==> src/rtl/xor4_bist_controller_pkg.sv <==
// +---------------------------------------------------------------------------+
// | Package : xor4_bist_pkg                                                   |
// | Brief   : State encoding, pattern limits and golden model for XOR4 BIST   |
// | Rev     : 1.0                                                             |
// +---------------------------------------------------------------------------+
`default_nettype none

package xor4_bist_pkg;

   localparam int PAT_W = 4;
   localparam logic [PAT_W-1:0] PAT_LAST = 4'd15;

   typedef enum logic [2:0] {
      IDLE   = 3'd0,
      APPLY  = 3'd1,
      SETTLE = 3'd2,
      CHECK  = 3'd3,
      DONE   = 3'd4
   } state_t;

   // Returns {e,f,g} for pattern {d,c,b,a}
   function automatic logic [2:0] golden_efg(input logic [PAT_W-1:0] pat);
      logic e;
      logic f;
      logic g;
      e = pat[0] ^ pat[1];
      f = pat[2] ^ pat[3];
      g = ^pat;
      return {e, f, g};
   endfunction

endpackage

`default_nettype wire

==> src/rtl/xor4_bist_controller_if.sv <==
// +---------------------------------------------------------------------------+
// | Interface : xor4_bist_controller_if                                       |
// | Brief     : Control/status and gate-side signals of the XOR4 BIST         |
// | Rev       : 1.0                                                           |
// +---------------------------------------------------------------------------+
`default_nettype none

interface xor4_bist_controller_if;
   import xor4_bist_pkg::*;

   logic             start;
   logic             abort;
   logic             pat_a;
   logic             pat_b;
   logic             pat_c;
   logic             pat_d;
   logic             dut_e;
   logic             dut_f;
   logic             dut_g;
   logic             busy;
   logic             done;
   logic             pass;
   logic [4:0]       err_cnt;
   logic             fail_valid;
   logic [PAT_W-1:0] fail_pat;

   modport master (
      input  start, abort, dut_e, dut_f, dut_g,
      output pat_a, pat_b, pat_c, pat_d,
      output busy, done, pass, err_cnt, fail_valid, fail_pat
   );

   modport slave (
      output start, abort, dut_e, dut_f, dut_g,
      input  pat_a, pat_b, pat_c, pat_d,
      input  busy, done, pass, err_cnt, fail_valid, fail_pat
   );

endinterface

`default_nettype wire

==> src/rtl/xor4_bist_controller_checker.sv <==
// +---------------------------------------------------------------------------+
// | Module : xor4_bist_checker                                                |
// | Brief  : Golden compare with error counter and first-fail capture         |
// | Rev    : 1.0                                                              |
// +---------------------------------------------------------------------------+
`default_nettype none

module xor4_bist_checker
   import xor4_bist_pkg::*;
(
   input  wire logic             clk,
   input  wire logic             rst_n,
   input  wire logic             clear,
   input  wire logic             check_en,
   input  wire logic [PAT_W-1:0] pat,
   input  wire logic [2:0]       efg,
   output logic [4:0]            err_cnt,
   output logic                  fail_valid,
   output logic [PAT_W-1:0]      fail_pat
);

   logic mismatch;

   assign mismatch = (efg != golden_efg(pat));

   always_ff @(posedge clk or negedge rst_n) begin
      if (!rst_n) begin
         err_cnt    <= '0;
         fail_valid <= 1'b0;
         fail_pat   <= '0;
      end else if (clear) begin
         err_cnt    <= '0;
         fail_valid <= 1'b0;
         fail_pat   <= '0;
      end else if (check_en && mismatch) begin
         // Saturate at 16 so a full-fail sweep never wraps
         if (err_cnt != 5'd16) begin
            err_cnt <= err_cnt + 5'd1;
         end
         if (!fail_valid) begin
            fail_valid <= 1'b1;
            fail_pat   <= pat;
         end
      end
   end

endmodule

`default_nettype wire

==> src/rtl/xor4_bist_controller.sv <==
// +---------------------------------------------------------------------------+
// | Module : xor4_bist_controller                                             |
// | Brief  : Sweeps 16 patterns over the XOR4 gate and checks e/f/g.          |
// |          XOR4_BIST_STOP_ON_FAIL_EN: end the sweep at the first mismatch.  |
// | Rev    : 1.0                                                              |
// +---------------------------------------------------------------------------+
`default_nettype none

module xor4_bist_controller
   import xor4_bist_pkg::*;
#(
   parameter int SETTLE_CYCLES = 2
)
(
   input  wire logic              clk,
   input  wire logic              rst_n,
   xor4_bist_controller_if.master bus
);

   localparam logic [3:0] SETTLE_LOAD = 4'(SETTLE_CYCLES - 1);

   state_t           state;
   state_t           state_nxt;
   logic [PAT_W-1:0] pat;
   logic [PAT_W-1:0] pat_nxt;
   logic [3:0]       settle_cnt;
   logic [3:0]       settle_nxt;
   logic             pass_r;
   logic             pass_nxt;
   logic             sweep_start;
   logic             check_en;
   logic             stop_now;
   logic [2:0]       efg;

   assign efg = {bus.dut_e, bus.dut_f, bus.dut_g};

`ifdef XOR4_BIST_STOP_ON_FAIL_EN
   assign stop_now = (efg != golden_efg(pat));
`else
   assign stop_now = 1'b0;
`endif

   always_ff @(posedge clk or negedge rst_n) begin
      if (!rst_n) begin
         state      <= IDLE;
         pat        <= '0;
         settle_cnt <= '0;
         pass_r     <= 1'b0;
      end else begin
         state      <= state_nxt;
         pat        <= pat_nxt;
         settle_cnt <= settle_nxt;
         pass_r     <= pass_nxt;
      end
   end

   always_comb begin
      state_nxt   = state;
      pat_nxt     = pat;
      settle_nxt  = settle_cnt;
      pass_nxt    = pass_r;
      sweep_start = 1'b0;
      check_en    = 1'b0;
      if (bus.abort) begin
         state_nxt = IDLE;
         pat_nxt   = '0;
         pass_nxt  = 1'b0;
      end else begin
         case (state)
            IDLE: begin
               if (bus.start) begin
                  state_nxt   = APPLY;
                  pat_nxt     = '0;
                  pass_nxt    = 1'b0;
                  sweep_start = 1'b1;
               end
            end
            APPLY: begin
               state_nxt  = SETTLE;
               settle_nxt = SETTLE_LOAD;
            end
            SETTLE: begin
               if (settle_cnt == 4'd0) begin
                  state_nxt = CHECK;
               end else begin
                  settle_nxt = settle_cnt - 4'd1;
               end
            end
            CHECK: begin
               check_en = 1'b1;
               if (stop_now || (pat == PAT_LAST)) begin
                  state_nxt = DONE;
               end else begin
                  state_nxt = APPLY;
                  pat_nxt   = pat + 4'd1;
               end
            end
            DONE: begin
               state_nxt = IDLE;
               pass_nxt  = (bus.err_cnt == 5'd0);
            end
            default: begin
               state_nxt = IDLE;
            end
         endcase
      end
   end

   xor4_bist_checker u_checker (
      .clk        (clk),
      .rst_n      (rst_n),
      .clear      (sweep_start),
      .check_en   (check_en),
      .pat        (pat),
      .efg        (efg),
      .err_cnt    (bus.err_cnt),
      .fail_valid (bus.fail_valid),
      .fail_pat   (bus.fail_pat)
   );

   assign bus.pat_a = pat[0];
   assign bus.pat_b = pat[1];
   assign bus.pat_c = pat[2];
   assign bus.pat_d = pat[3];
   assign bus.busy  = (state == APPLY) || (state == SETTLE) || (state == CHECK);
   assign bus.done  = (state == DONE);
   assign bus.pass  = pass_r;

endmodule

`default_nettype wire
==> src/flat_wrapper.sv <==
// flat-port wrapper written by rule: the top's interface ports become plain ports
module xor4_bist_controller_flat import xor4_bist_pkg::*;
#(
   parameter int SETTLE_CYCLES = 2
)
  (clk, rst_n, bus_start, bus_abort, bus_dut_e, bus_dut_f, bus_dut_g, bus_pat_a, bus_pat_b, bus_pat_c, bus_pat_d, bus_busy, bus_done, bus_pass, bus_err_cnt, bus_fail_valid, bus_fail_pat);
  xor4_bist_controller_if bus_i ();
  input  wire logic clk;
  input  wire logic rst_n;
  input wire logic [$bits(bus_i.start)-1:0] bus_start;
  input wire logic [$bits(bus_i.abort)-1:0] bus_abort;
  input wire logic [$bits(bus_i.dut_e)-1:0] bus_dut_e;
  input wire logic [$bits(bus_i.dut_f)-1:0] bus_dut_f;
  input wire logic [$bits(bus_i.dut_g)-1:0] bus_dut_g;
  output wire logic [$bits(bus_i.pat_a)-1:0] bus_pat_a;
  output wire logic [$bits(bus_i.pat_b)-1:0] bus_pat_b;
  output wire logic [$bits(bus_i.pat_c)-1:0] bus_pat_c;
  output wire logic [$bits(bus_i.pat_d)-1:0] bus_pat_d;
  output wire logic [$bits(bus_i.busy)-1:0] bus_busy;
  output wire logic [$bits(bus_i.done)-1:0] bus_done;
  output wire logic [$bits(bus_i.pass)-1:0] bus_pass;
  output wire logic [$bits(bus_i.err_cnt)-1:0] bus_err_cnt;
  output wire logic [$bits(bus_i.fail_valid)-1:0] bus_fail_valid;
  output wire logic [$bits(bus_i.fail_pat)-1:0] bus_fail_pat;
  assign bus_i.start = bus_start;
  assign bus_i.abort = bus_abort;
  assign bus_i.dut_e = bus_dut_e;
  assign bus_i.dut_f = bus_dut_f;
  assign bus_i.dut_g = bus_dut_g;
  assign bus_pat_a = bus_i.pat_a;
  assign bus_pat_b = bus_i.pat_b;
  assign bus_pat_c = bus_i.pat_c;
  assign bus_pat_d = bus_i.pat_d;
  assign bus_busy = bus_i.busy;
  assign bus_done = bus_i.done;
  assign bus_pass = bus_i.pass;
  assign bus_err_cnt = bus_i.err_cnt;
  assign bus_fail_valid = bus_i.fail_valid;
  assign bus_fail_pat = bus_i.fail_pat;
  xor4_bist_controller #(.SETTLE_CYCLES(SETTLE_CYCLES)) u_core (.clk(clk), .rst_n(rst_n), .bus(bus_i));
endmodule
==> config.mk <==
export PLATFORM = ihp-sg13g2
export DESIGN_NAME = xor4_bist_controller_flat
export DESIGN_NICKNAME = d
export VERILOG_FILES = /design/src/rtl/xor4_bist_controller_pkg.sv /design/src/rtl/xor4_bist_controller_if.sv /design/src/rtl/xor4_bist_controller_checker.sv /design/src/rtl/xor4_bist_controller.sv /design/src/flat_wrapper.sv
export SDC_FILE = /design/constraint.sdc
export NUM_CORES = 1
export LEC_CHECK = 0
export BUFFER_PORTS_ARGS = -buffer_cell sg13g2_buf_4
export CORE_ASPECT_RATIO = 0.9
export CORE_MARGIN = 20
export CORE_UTILIZATION = 38
export DETAILED_ROUTE_END_ITERATION = 8
export GPL_TIMING_DRIVEN = 0
export HOLD_SLACK_MARGIN = 0.12
export PLACE_DENSITY = 0.69
export SYNTH_ARGS = -nofsm -noshare
export SYNTH_HDL_FRONTEND = slang
export SYNTH_SLANG_ARGS = --single-unit
==> constraint.sdc <==
create_clock -name clk -period 1.1 [get_ports clk]
set_input_delay 0.055 -clock clk [delete_from_list [all_inputs] [get_ports clk]]
set_output_delay 0.055 -clock clk [all_outputs]
set_load 0.02 [all_outputs]
=== After elaboration in Yosys (flattened, before gate mapping) ===
Index checks and enable logic that the tools add are counted.

* Bits in registers: 22
* Input bits: 7
* Logic and storage cells: 70

* Add/subtract/negate cells: 3
* Equal/unequal tests: 12
* Mux-type cells: 27
* Bitwise gates (word level): 3
* Reduce and logical (&&, ||, !) cells: 18

{| class="wikitable"
|+ Operator list
! operator !! count
|-
| 4-bit 2-to-1 mux || 7
|-
| 4-bit one-hot mux with 2 select lines || 2
|-
| 5-bit 2-to-1 mux || 3
|-
| 3-bit 2-to-1 mux || 4
|-
| 3-bit one-hot mux with 4 select lines || 1
|-
| 1-bit 2-to-1 mux || 9
|-
| 2-bit AND reduction || 4
|-
| 3-bit by 2-bit equality test with 1-bit output (second input constant) || 2
|-
| 3-bit != test (second input constant) || 2
|-
| 3-bit AND reduction || 2
|-
| 2-bit nonzero test || 3
|-
| 3-bit nonzero test || 2
|-
| 5-bit by 1-bit adder with 5-bit output (second input constant) || 1
|-
| 5-bit zero test || 1
|-
| 5-bit != test (second input constant) || 1
|-
| 4-bit by 1-bit adder with 4-bit output (second input constant) || 1
|-
| 4-bit equality test (second input constant) || 1
|-
| 4-bit zero test || 1
|-
| 4-bit XOR reduction || 1
|-
| 4-bit by 1-bit subtractor with 4-bit output (second input constant) || 1
|-
| 3-bit by 1-bit equality test with 1-bit output (second input constant) || 1
|-
| 3-bit equality test (second input constant) || 1
|-
| 3-bit zero test || 1
|-
| 3-bit by 2-bit != test with 1-bit output (second input constant) || 1
|-
| other kinds (8) || 10
|}

=== Depth between registers and ports, before layout ===
Gate-level depths: netlist (run 1).

* Depth after elaboration: 6
* Depth in mapped cells: 6

=== By module ===
From an unflattened synthesis (run 1), not the netlist that was laid out.

* Cells, all modules: 139
* Area total of the unflattened synthesis: 2253.4 um2

{| class="wikitable"
|+ By module, submodules not included
! module !! times used !! cells each !! area each (um2) !! seq. area each (um2)
|-
| xor4_bist_controller || 1 || 75 || 1181.1 || 587.9
|-
| xor4_bist_checker || 1 || 64 || 1072.3 || 489.9
|}

=== Worst setup path after synthesis (run 1) ===
Ideal clock, no wire load.

* Kind: register -> register
* From: register u_core.pat[0]
* To: register u_core.u_checker.fail_pat[0]
* Setup time: 118 ps
* Data arrival time: 1145 ps
* Data required time: 982 ps
* Setup slack: -163 ps
* Stages on the path, launching flop included: 6
* Buffers on the path: 0
* Path through: dfrbpq_1 -> xor2_1 -> and4_1 -> nor4_2 -> nand3b_1 -> mux2_1

* Cells in the longest elaborated chain, start to end: 5
* Elaborated cells on any way between the ends: 9
* Those cells by class: 1 x eq/ne; 3 x mux; 1 x bitwise; 4 x reduce/logical

{| class="wikitable"
|+ Ends and longest elaborated chain
! what !! line !! RTL
|-
| from (decl) || xor4_bist_controller.sv:24 || <nowiki>logic [PAT_W-1:0] pat;</nowiki>
|-
| from (signal assigned) || xor4_bist_controller.sv:51 || <nowiki>pat <= pat_nxt;</nowiki>
|-
| 4-bit XOR reduction or 1-bit bitwise XOR (tied branches) || xor4_bist_controller_pkg.sv:28, xor4_bist_controller_pkg.sv:26 ||
|-
| 3-bit != test || xor4_bist_controller_checker.sv:24 || <nowiki>assign mismatch = (efg != golden_efg(pat));</nowiki>
|-
| 1-bit logical AND || xor4_bist_controller_checker.sv:35 || <nowiki>end else if (check_en && mismatch) begin</nowiki>
|-
| 2-bit nonzero test (no line) || -- ||
|-
| 2-bit AND reduction (no line) || -- ||
|-
| to (signal assigned) || xor4_bist_controller_checker.sv:42 || <nowiki>fail_pat <= pat;</nowiki>
|-
| to (decl) || xor4_bist_controller_checker.sv:19 || <nowiki>output logic [PAT_W-1:0] fail_pat</nowiki>
|}

Several ways; a longest one is shown, not always the timed one. The select of a mux whose other input is x is not followed.
A chain may end at the register's enable or synchronous reset.

=== Worst setup path after layout (run 1) ===
* From: register u_core.pat[1]
* To: register u_core.u_checker.err_cnt[2]

* Cells in the longest elaborated chain, start to end: 5
* Elaborated cells on any way between the ends: 6
* Those cells by class: 1 x eq/ne; 1 x bitwise; 4 x reduce/logical

{| class="wikitable"
|+ Ends and longest elaborated chain
! what !! line !! RTL
|-
| 4-bit XOR reduction or 1-bit bitwise XOR (tied branches) || xor4_bist_controller_pkg.sv:28, xor4_bist_controller_pkg.sv:26 ||
|-
| 3-bit != test (*) || xor4_bist_controller_checker.sv:24 ||
|-
| 1-bit logical AND (*) || xor4_bist_controller_checker.sv:35 ||
|-
| 2-bit nonzero test (no line) (*) || -- ||
|-
| 2-bit AND reduction (no line) (*) || -- ||
|-
| to (signal assigned) || xor4_bist_controller_checker.sv:38 || <nowiki>err_cnt <= err_cnt + 5'd1;</nowiki>
|-
| to (decl) || xor4_bist_controller_checker.sv:17 || <nowiki>output logic [4:0] err_cnt,</nowiki>
|}

Every way passes the cells marked *; elsewhere a longest branch is shown, timed or not.

==> results of run 1 <==
-- Yosys cell counts (all sizes together) (2+ instances only) --
cell,instances
and4,3
nor2b,2
nand4,3
buf,2
o21ai,13
inv,11
or2,2
a21oi,9
nand2b,4
nand3,5
a21o,2
dfrbpq,22
a22oi,5
xor2,3
nor4,4
or3,2
mux2,6
nor3,5
nor2,9
nand2,8
and2,10
-- kinds of logic (layout without fill, tap and decap cells) --
kind of cell              after synthesis  after routing  share of synthesized area, %
and+or+nand+nor                        59             59                          26.0
AOI/OAI and AO/OA                      29             29                          12.9
DFF                                    22             22                          49.9
buffers and inverters                  13             65                          3.45
muxes                                   6              6                          5.04
xor gates and xnor gates                4              4                          2.69
-- state kept, by name (all words and copies together) (netlist names) --
signal,cells
u_core.bus.pass,1
u_core.pat,4
u_core.settle_cnt,4
u_core.state,3
u_core.u_checker.err_cnt,5
u_core.u_checker.fail_pat,4
u_core.u_checker.fail_valid,1
-- stage by stage --
stage	total power [W]	setup slack, ns	cells	instance area, um2
3_3_place_gp	0.00136	-0.219	156	2510
5_1_grt	0.00180	-0.165	185	2830
2_1_floorplan	0.00129	-0.0852	133	2170
6_report	0.00174	-0.128	185	2830
3_5_place_dp	0.00137	-0.392	161	2540
4_1_cts	0.00174	-0.132	177	2770
-- report_power, final --
part	switching, W	internal (W)
sequential	0.0000345	0.00114
clock	0.000182	0.000183
combinational	0.000110	0.0000981
total	0.000327	0.00142
-- repair_timing --
item,4_1_cts,5_1_grt
pin swaps,8,7
hold buffers,1,0
endpoints found under the setup margin,11,15
cloned,0,0
hold endpoints to repair,1,0
setup buffers,7,10
resized for setup,11,4
-- critical path, cell delays in order (launching register included) --
cell      delay [ns]
dfrbpq_2        0.22
xor2_1          0.16
and4_1          0.15
nor4_2          0.17
buf_2           0.13
nand4_1         0.13
mux2_1          0.16
-- worst max-delay path by stage --
stage / slack [ns] / end / startpoint
floorplan: -0.09 / u_core.u_checker.fail_pat[0]$_DFFE_PN0P_ / u_core.pat[0]$_DFFE_PN0P_
global placement: -0.22 / u_core.u_checker.fail_pat[1]$_DFFE_PN0P_ / u_core.pat[0]$_DFFE_PN0P_
CTS: -0.13 / u_core.u_checker.err_cnt[2]$_DFFE_PN0P_ / u_core.pat[0]$_DFFE_PN0P_
global route: -0.16 / u_core.u_checker.err_cnt[2]$_DFFE_PN0P_ / u_core.pat[1]$_DFFE_PN0P_
detailed placement: -0.39 / u_core.u_checker.fail_pat[2]$_DFFE_PN0P_ / u_core.pat[0]$_DFFE_PN0P_
finish: -0.13 / u_core.u_checker.err_cnt[2]$_DFFE_PN0P_ / u_core.pat[1]$_DFFE_PN0P_
-- final cells by class --
type,instances,area share [%]
Sequential cell,22,38.4
Clock buffer,6,2.82
Buffer,1,0.832
Multi-Input combinational cell,98,36.7
Clock inverter,2,0.384
Timing Repair Buffer,45,18.7
Inverter,11,2.11
-- layer usage --
layer	wire length, um	vias to the layer above	track usage (%)
Metal4	99	0	0.145
Metal2	2350	525	11.6
Metal3	1920	19	7.24
Metal5	0	-	0
Metal1	-	593	-
==> impl_metrics.tcl, run 1 <==
set metrics [dict create \
    critPathLaunchType "flip-flop" \
    drc 0 \
    multi_input_area_um2 1040 \
    ios 24 \
    yosysSeqAreaShare_pct 49.9 \
    cp.arrival_ns 1.30 \
    timing.rr.end "u_core.u_checker.err_cnt[2]$_DFFE_PN0P_" \
    die_width_um 119 \
    fin_crit_ns 1.23 \
    end_kind "flip-flop" \
    postLayoutCoreUtil_pct 52.6 \
    whs_endpoint "u_core.bus.pass$_DFFE_PN0P_" \
    yosysTopAreaCellShare_pct 49.9 \
    synth.distinct_cells 25 \
    yosys_warnings 1 \
    synth_area_leaders "dfrbpq_1 50%, o21ai_1 5.5%, mux2_1 5.0%, and2_1 4.2%, a21oi_1 3.8%" \
    fillers 305 \
    worstMarginPinSlew_ns 0.308 \
    grt_max_degree 9 \
    syn_area_per_cell_um2 16.2 \
    rows 18 \
    die_y_um 112 \
    regToRegSetupSlack_ns -0.13 \
    critPathMaxFanout 6 \
    finalSetupViolations 10 \
    maxCapViolations 0 \
    skew_ns 0.00701 \
    via_count 1137 \
    grt-ovfl-total 0 \
    cts.sinks 22 \
    hold_start "bus_start" \
    synth_area_um2 2160 \
    final_cell_mix "29 x buf_4, 18 x buf_1, 16 x dfrbpq_1" \
    fin_ws_ns -0.128 \
    drtPass1Iterations 4 \
    drive_gt1_share_pct 24.9 \
    wl_per_cell_um 23.6 \
    fin_crit_sh_pct 112 \
    finalHoldViolations 0 \
    clock_path_buffers 2 \
    die_area_um2 13300 \
    grt_pass1_vias 1088 \
    globalplace.congestion 0.517 \
    r2r_start "u_core.pat[1]$_DFFE_PN0P_" \
    cts.htree.levels 2 \
    wirelength_mm 4.37 \
    clk_pin_slew_worst_paths_ns 0.05 \
    relSlewSlack_pct 87.7 \
    status "complete, but fails checks" \
    min_path_type "in -> reg" \
    cts_tree "done" \
    min_path_cells 4 \
    cts-root-buf "buf_4" \
    ant_nets 0 \
    rsz0062_at_grt "yes" \
    port_buffers 23 \
    initial_core_util_pct 40.1 \
    drv_fanout 0 \
    clk_latency_ns 0.19 \
    layout_commonest_cell "buf_4" \
    tap-cell-count 0 \
    leakagePower_nw 178 \
    yosys_register_bits 22 \
    finalMaxSlewViolations 0 \
    syn-num-nets 140 \
    vdd_drop_max_v 0.00465 \
    cts_buffers 5 \
    hold_slack_ns 0.149 \
    crit_required_ns 1.18 \
    diodes 0 \
    seq_area_um2 1090 \
    track_usage_pct 4.60 \
    grt_pass1_wl_mm 6.75 \
    violations "setup timing" \
    syn_inst 133 \
    fin_nets 191 \
    core_um2 5390 \
    p_per_area_nw_per_um2 615 \
    vias_per_cell 6.15 \
    antenna_found_initial 0 \
    yosys.area.top_type "dfrbpq_1" \
    hpwl_mm 3.14 \
    max_freq_mhz 814 \
    critPathKind "reg -> reg" \
    fin_tns_setup_ns -0.751 \
    ys.flop_type "dfrbpq_1" \
    drt_iter0_markers 37 \
    rr_worst_depth 6 \
    area_growth_syn_to_layout_pct 31.3 \
]
Note: power is estimated with default switching activity, not from simulation.
==> run 2, diff against run 1 <==
Settings changed: PLACE_DENSITY 0.69 to 0.67.
Clock period 1.1 ns to 1.2 ns, I/O delays scaled along.
==> run 2 against run 1 <==
  * The run still ends with setup timing unresolved
  * Fmax grew 1.3%
  * Sequential power fell by 9%
  * Clock skew about the same
  * Sequential share of layout area increased by 0.55 points
  * Utilization is 0.91 points lower
  * Register-to-register slack better by 0.12 ns
  * First-iteration DRC count is 110% higher
  * Flip-flop and latch count is the same
  * Clock power is 7.7% lower
  * Critical path depth unchanged
  * Total power fell by 8.7%
  * Critical path type unchanged
  * Highest routed layer unchanged
==> impl_metrics.tcl, run 2 (synthesis results as in run 1) <==
set metrics [dict create \
    cts.htree.levels 2 \
    vias_per_cell 5.99 \
    clk_pin_slew_worst_paths_ns 0.05 \
    die_y_um 112 \
    fin_nets 189 \
    regToRegSetupSlack_ns -0.01 \
    initial_core_util_pct 40.1 \
    drtPass1Iterations 4 \
    grt_max_degree 9 \
    crit_end "u_core.u_checker.err_cnt[2]$_DFFE_PN0P_" \
    skew_ns 0.00689 \
    cp.arrival_ns 1.29 \
    core_um2 5390 \
    cp_slowest_stage_delay_ns 0.19 \
    grt_pass1_wl_mm 6.98 \
    cts-root-buf "buf_4" \
    globalplace.congestion 0.468 \
    maxCapViolations 0 \
    die_width_um 119 \
    drive_gt1_share_pct 22.4 \
    rows 18 \
    crit_required_ns 1.28 \
    finalMaxSlewViolations 0 \
    place_area_um2 2530 \
    ant_nets 0 \
    drt_iter0_markers 77 \
    wl_per_cell_um 23.6 \
    r2r_start "u_core.pat[1]$_DFFE_PN0P_" \
    cp_num_buf_inv 1 \
    drv_fanout 0 \
    vdd_drop_max_v 0.00422 \
    die_area_um2 13300 \
    p_per_area_nw_per_um2 571 \
    grt-ovfl-total 0 \
    end_kind "flip-flop" \
    seq_area_um2 1090 \
    p_seq_share_pct 67.2 \
    power_frac_comb_pct 11.6 \
    swShare_pct 18.8 \
    top_register "u_core.u_checker.err_cnt" \
    crit_cells 6 \
    ios 24 \
    fillers 318 \
    routedLengthmetal2_mm 2.32 \
    finalHoldViolations 0 \
    hold_start "bus_start" \
    clk_latency_ns 0.20 \
    grt_pass1_vias 1126 \
    relSlewSlack_pct 88.3 \
    critPathMaxFanout 4 \
    wl_metal3_mm 1.79 \
    cts_buffers 5 \
    hold_slack_ns 0.164 \
    fin_crit_sh_pct 101 \
    critPathKind "reg -> reg" \
    violations "setup timing" \
    via_count 1097 \
    finalSetupViolations 1 \
    worstMarginPinSlew_ns 0.293 \
    internal_power_w 0.00129 \
    multi_input_area_um2 1040 \
    antenna_found_initial 0 \
    final_cell_mix "30 x buf_4, 18 x buf_1, 18 x dfrbpq_1" \
    fin_ws_ns -0.0129 \
    hpwl_mm 3.17 \
    rr_worst_depth 6 \
    path_cells "xor2_1 > and4_1 > nor4_2 > buf_1 > nand4_1 > mux2_1" \
    p_switching_w 0.000299 \
    largest_reg_flops 5 \
    clock_path_buffers 2 \
    cp_slowest_cell "dfrbpq_2" \
    leakagePower_nw 178 \
    tap-cell-count 0 \
    fin_crit_ns 1.21 \
    cts_tree "done" \
    cts.sinks 22 \
    max_freq_mhz 825 \
    drc 0 \
    area_growth_syn_to_layout_pct 29.0 \
    layout_commonest_cell "buf_4" \
    critPathLaunchType "flip-flop" \
    min_path_type "in -> reg" \
    status "complete, but fails checks" \
    port_buffers 23 \
    p_clk_share_pct 21.2 \
    wl_metal4_um 224 \
    wirelength_mm 4.33 \
    track_usage_pct 4.90 \
    fin_tns_setup_ns -0.0129 \
    path_delay_family "simple AND/OR/NAND/NOR gates" \
    diodes 0 \
    fin_area_um2 2790 \
    timing.rr.end "u_core.u_checker.err_cnt[2]$_DFFE_PN0P_" \
    cp-startpoint "u_core.pat[1]$_DFFE_PN0P_" \
    rsz0062_at_grt "yes" \
]
-- run 2: what timing repair did --
item / CTS / global route
pin swaps: 6 / 7
resized for setup: 6 / 2
setup buffers: 8 / 7
hold buffers: 1 / 0
hold endpoints to repair: 1 / 0
endpoints found under the setup margin: 8 / 10
-- run 2: cell type report --
class | instances | share of cell area, %
clock inverters | 2 | 0.391
flip-flops and latches | 22 | 39.0
multi-input cells | 98 | 37.3
clock buffers | 6 | 2.87
plain buffers | 1 | 0.261
inverters | 11 | 2.15
repair buffers | 43 | 18.1
-- run 2: power by group through the flow --
stage | sequential (W) | combinational (W) | clock [W]
global placement | 0.00108 | 0.000162 | 0
CTS | 0.00107 | 0.000180 | 0.000351
detailed placement | 0.00108 | 0.000170 | 0
global route | 0.00107 | 0.000206 | 0.000384
floorplan | 0.00108 | 0.0000987 | 0
finish | 0.00107 | 0.000184 | 0.000338
-- run 2: worst min-delay path by stage --
stage / slack [ns] / end / cells past startpoint
2_1_floorplan: 0.12 / u_core.bus.pass$_DFFE_PN0P_ / 1
3_3_place_gp: 0.20 / u_core.bus.pass$_DFFE_PN0P_ / 2
6_report: 0.16 / u_core.bus.pass$_DFFE_PN0P_ / 4
5_1_grt: 0.18 / u_core.bus.pass$_DFFE_PN0P_ / 4
4_1_cts: 0.17 / u_core.bus.pass$_DFFE_PN0P_ / 4
3_5_place_dp: 0.21 / u_core.bus.pass$_DFFE_PN0P_ / 2
-- run 2: through the flow --
step                      power, W  cells  utilization (%)  setup WS (ns)
final                      0.00159    183             51.7        -0.0129
after global routing       0.00166    183             51.7        -0.0753
after CTS                  0.00160    177             50.7      0.0000934
after detailed placement   0.00125    161             47.0         -0.168
after global placement     0.00124    156             46.4         -0.113
after floorplan            0.00118    133                -        0.00474
-- run 2: layer usage --
metal	vias up	global-route usage, %	part of all wire [%]
Metal5	-	0	0
Metal4	0	0.361	5.2
Metal3	40	7.19	41
Metal2	469	12.8	54
Metal1	588	-	-
-- run 2: tightest hold or removal path, cell delays in order --
cell and delay, ns:
buf_4 0.07, o21ai_1 0.06, a22oi_1 0.09, nor2_1 0.04
==> run 3, diff against run 2 <==
--- a/config.mk
+++ b/config.mk
@@ -8,5 +8,4 @@
 export BUFFER_PORTS_ARGS = -buffer_cell sg13g2_buf_4
 export CORE_ASPECT_RATIO = 0.9
-export CORE_MARGIN = 20
 export CORE_UTILIZATION = 38
 export DETAILED_ROUTE_END_ITERATION = 8
==> constraint.sdc (replaced) <==
create_clock -name clk -period 1.2 [get_ports clk]
set_input_delay 0.24 -clock clk [delete_from_list [all_inputs] [get_ports clk]]
set_output_delay 0.24 -clock clk [all_outputs]
set_load 0.02 [all_outputs]
==> run 3 against run 2 <==
  * The run still ends with setup timing unresolved
  * Combinational power about the same
  * Clock power decreased by 1%
  * Critical path depth unchanged
==> impl_metrics.tcl, run 3 (synthesis results as in run 1) <==
set metrics [dict create \
    status "complete, but fails checks" \
    violations "setup timing" \
    die_width_um 114 \
    timing.rr.end "u_core.u_checker.err_cnt[2]$_DFFE_PN0P_" \
    crit_required_ns 1.28 \
    antenna_found_initial 0 \
    leakagePower_nw 174 \
    hold_buffers 0 \
    end_kind "flip-flop" \
    finalSetupViolations 7 \
    hpwl_mm 3.18 \
    finalHoldViolations 0 \
    wl_per_cell_um 23.2 \
    hold_start "bus_abort" \
    ant_nets 0 \
    p_per_area_nw_per_um2 556 \
    grt_pass1_wl_mm 6.93 \
    die_area_um2 12200 \
    ios 24 \
    via_count 1180 \
    drc 0 \
    vias_per_cell 6.15 \
    fin_ws_ns -0.0572 \
    top_register "u_core.u_checker.err_cnt" \
    track_usage_pct 5.18 \
    tap-cell-count 0 \
    cp_slowest_stage_delay_ns 0.21 \
    whs_endpoint "u_core.bus.pass$_DFFE_PN0P_" \
    fin_crit_ns 1.26 \
    area_growth_syn_to_layout_pct 32.7 \
    vdd_drop_max_v 0.00641 \
    cts_tree "done" \
    cts-root-buf "buf_4" \
    rows 18 \
    diodes 0 \
    rsz0062_at_grt "yes" \
    p_total_w 0.00159 \
    clk_pin_slew_worst_paths_ns 0.05 \
    cts.htree.levels 2 \
    drv_fanout 0 \
    max_freq_mhz 795 \
    fillers 304 \
    initial_core_util_pct 40.3 \
    relSlewSlack_pct 87.8 \
    path_cells "xor2_1 > nor4_2 > nor4_2 > buf_2 > nand4_1 > mux2_1" \
    grt_pass1_vias 1132 \
    clock_path_buffers 2 \
    regToRegSetupSlack_ns -0.06 \
    drtPass1Iterations 4 \
    cp_slowest_cell "dfrbpq_2" \
    fin_crit_sh_pct 105 \
    die_y_um 107 \
    clk_latency_ns 0.20 \
    place_area_um2 2530 \
    wirelength_mm 4.45 \
    min_path_type "in -> reg" \
    cp.arrival_ns 1.34 \
    core_um2 5360 \
    critPathMaxFanout 4 \
    cp_common_cell "nor4_2" \
    cts.sinks 22 \
    layout_commonest_cell "buf_4" \
    globalplace.congestion 0.454 \
    cts_buffers 5 \
    drive_gt1_share_pct 23.4 \
    grt_max_degree 9 \
    fin_area_um2 2860 \
    finalMaxSlewViolations 0 \
    final_cell_mix "29 x buf_4, 27 x buf_1, 16 x dfrbpq_1" \
    maxCapViolations 0 \
    min_path_cells 2 \
    critPathKind "reg -> reg" \
    r2r_start "u_core.pat[1]$_DFFE_PN0P_" \
    port_buffers 23 \
    skew_ns 0.00420 \
    grt-ovfl-total 0 \
    largest_reg_flops 5 \
    drt_iter0_markers 123 \
    rr_worst_depth 6 \
    worstMarginPinSlew_ns 0.305 \
    critPathLaunchType "flip-flop" \
    fin_nets 199 \
]
-- run 3: where the power goes --
group	total [W]	switching [W]	internal, W
Sequential	0.00107	0.0000333	0.00104
Clock	0.000333	0.000174	0.000159
Combinational	0.000186	0.000100	0.0000861
Total	0.00159	0.000307	0.00129
-- run 3: layout make-up --
type                            instances  area, um2  share of cell area (%)
Clock inverter                          2       10.9                   0.380
Sequential cell                        22       1090                    38.0
Buffer                                  1       7.26                   0.253
Timing Repair Buffer                   53        579                    20.2
Inverter                               11       59.9                    2.09
Clock buffer                            5       72.6                    2.53
Multi-Input combinational cell         98       1050                    36.5
-- run 3: critical path: cells and delay by family, from the launching register on --
family | cells | cell delay (ns)
and+or+nand+nor | 3 | 0.43
DFF | 1 | 0.21
xor gates and xnor gates | 1 | 0.20
muxes | 1 | 0.17
buffers and inverters | 1 | 0.13
-- run 3: how the worst max path moves through the flow --
stage,startpoint,to,slack (ns),depth (start not counted)
3_5_place_dp,u_core.pat[0]$_DFFE_PN0P_,u_core.u_checker.fail_pat[1]$_DFFE_PN0P_,-0.29,6
6_report,u_core.pat[1]$_DFFE_PN0P_,u_core.u_checker.err_cnt[2]$_DFFE_PN0P_,-0.06,6
3_3_place_gp,bus_abort,u_core.u_checker.fail_pat[3]$_DFFE_PN0P_,-0.15,6
5_1_grt,u_core.pat[1]$_DFFE_PN0P_,u_core.u_checker.err_cnt[2]$_DFFE_PN0P_,-0.12,6
2_1_floorplan,u_core.pat[3]$_DFFE_PN0P_,u_core.u_checker.fail_pat[0]$_DFFE_PN0P_,0.005,5
4_1_cts,u_core.pat[0]$_DFFE_PN0P_,u_core.u_checker.fail_pat[1]$_DFFE_PN0P_,-0.07,7
-- run 3: metal layers --
layer | GRT usage [%] | up-vias | routed length (um)
Metal5 | 0 | - | 0
Metal3 | 7.59 | 32 | 1800
Metal4 | 0 | 0 | 84
Metal2 | 13.9 | 544 | 2560
Metal1 | - | 604 | -
-- run 3: what timing repair did --
action,CTS,global route
gates resized for setup,9,6
setup buffers,10,17
endpoints found under the hold margin,0,0
pin swaps,12,8
endpoints found under the setup margin,10,11
-- run 3: per-stage QoR --
stage                     instances  setup WS (ns)  hold slack (ns)  utilization (%)  TNS (ns)
final                           192        -0.0572            0.180             53.5    -0.140
after global routing            192         -0.125            0.173             53.5    -0.660
after CTS                       176        -0.0696            0.177             50.9    -0.364
after detailed placement        161         -0.294            0.314             47.3     -2.03
after global placement          156         -0.151            0.295             46.6    -0.760
after floorplan                 133        0.00474            0.281                -         0
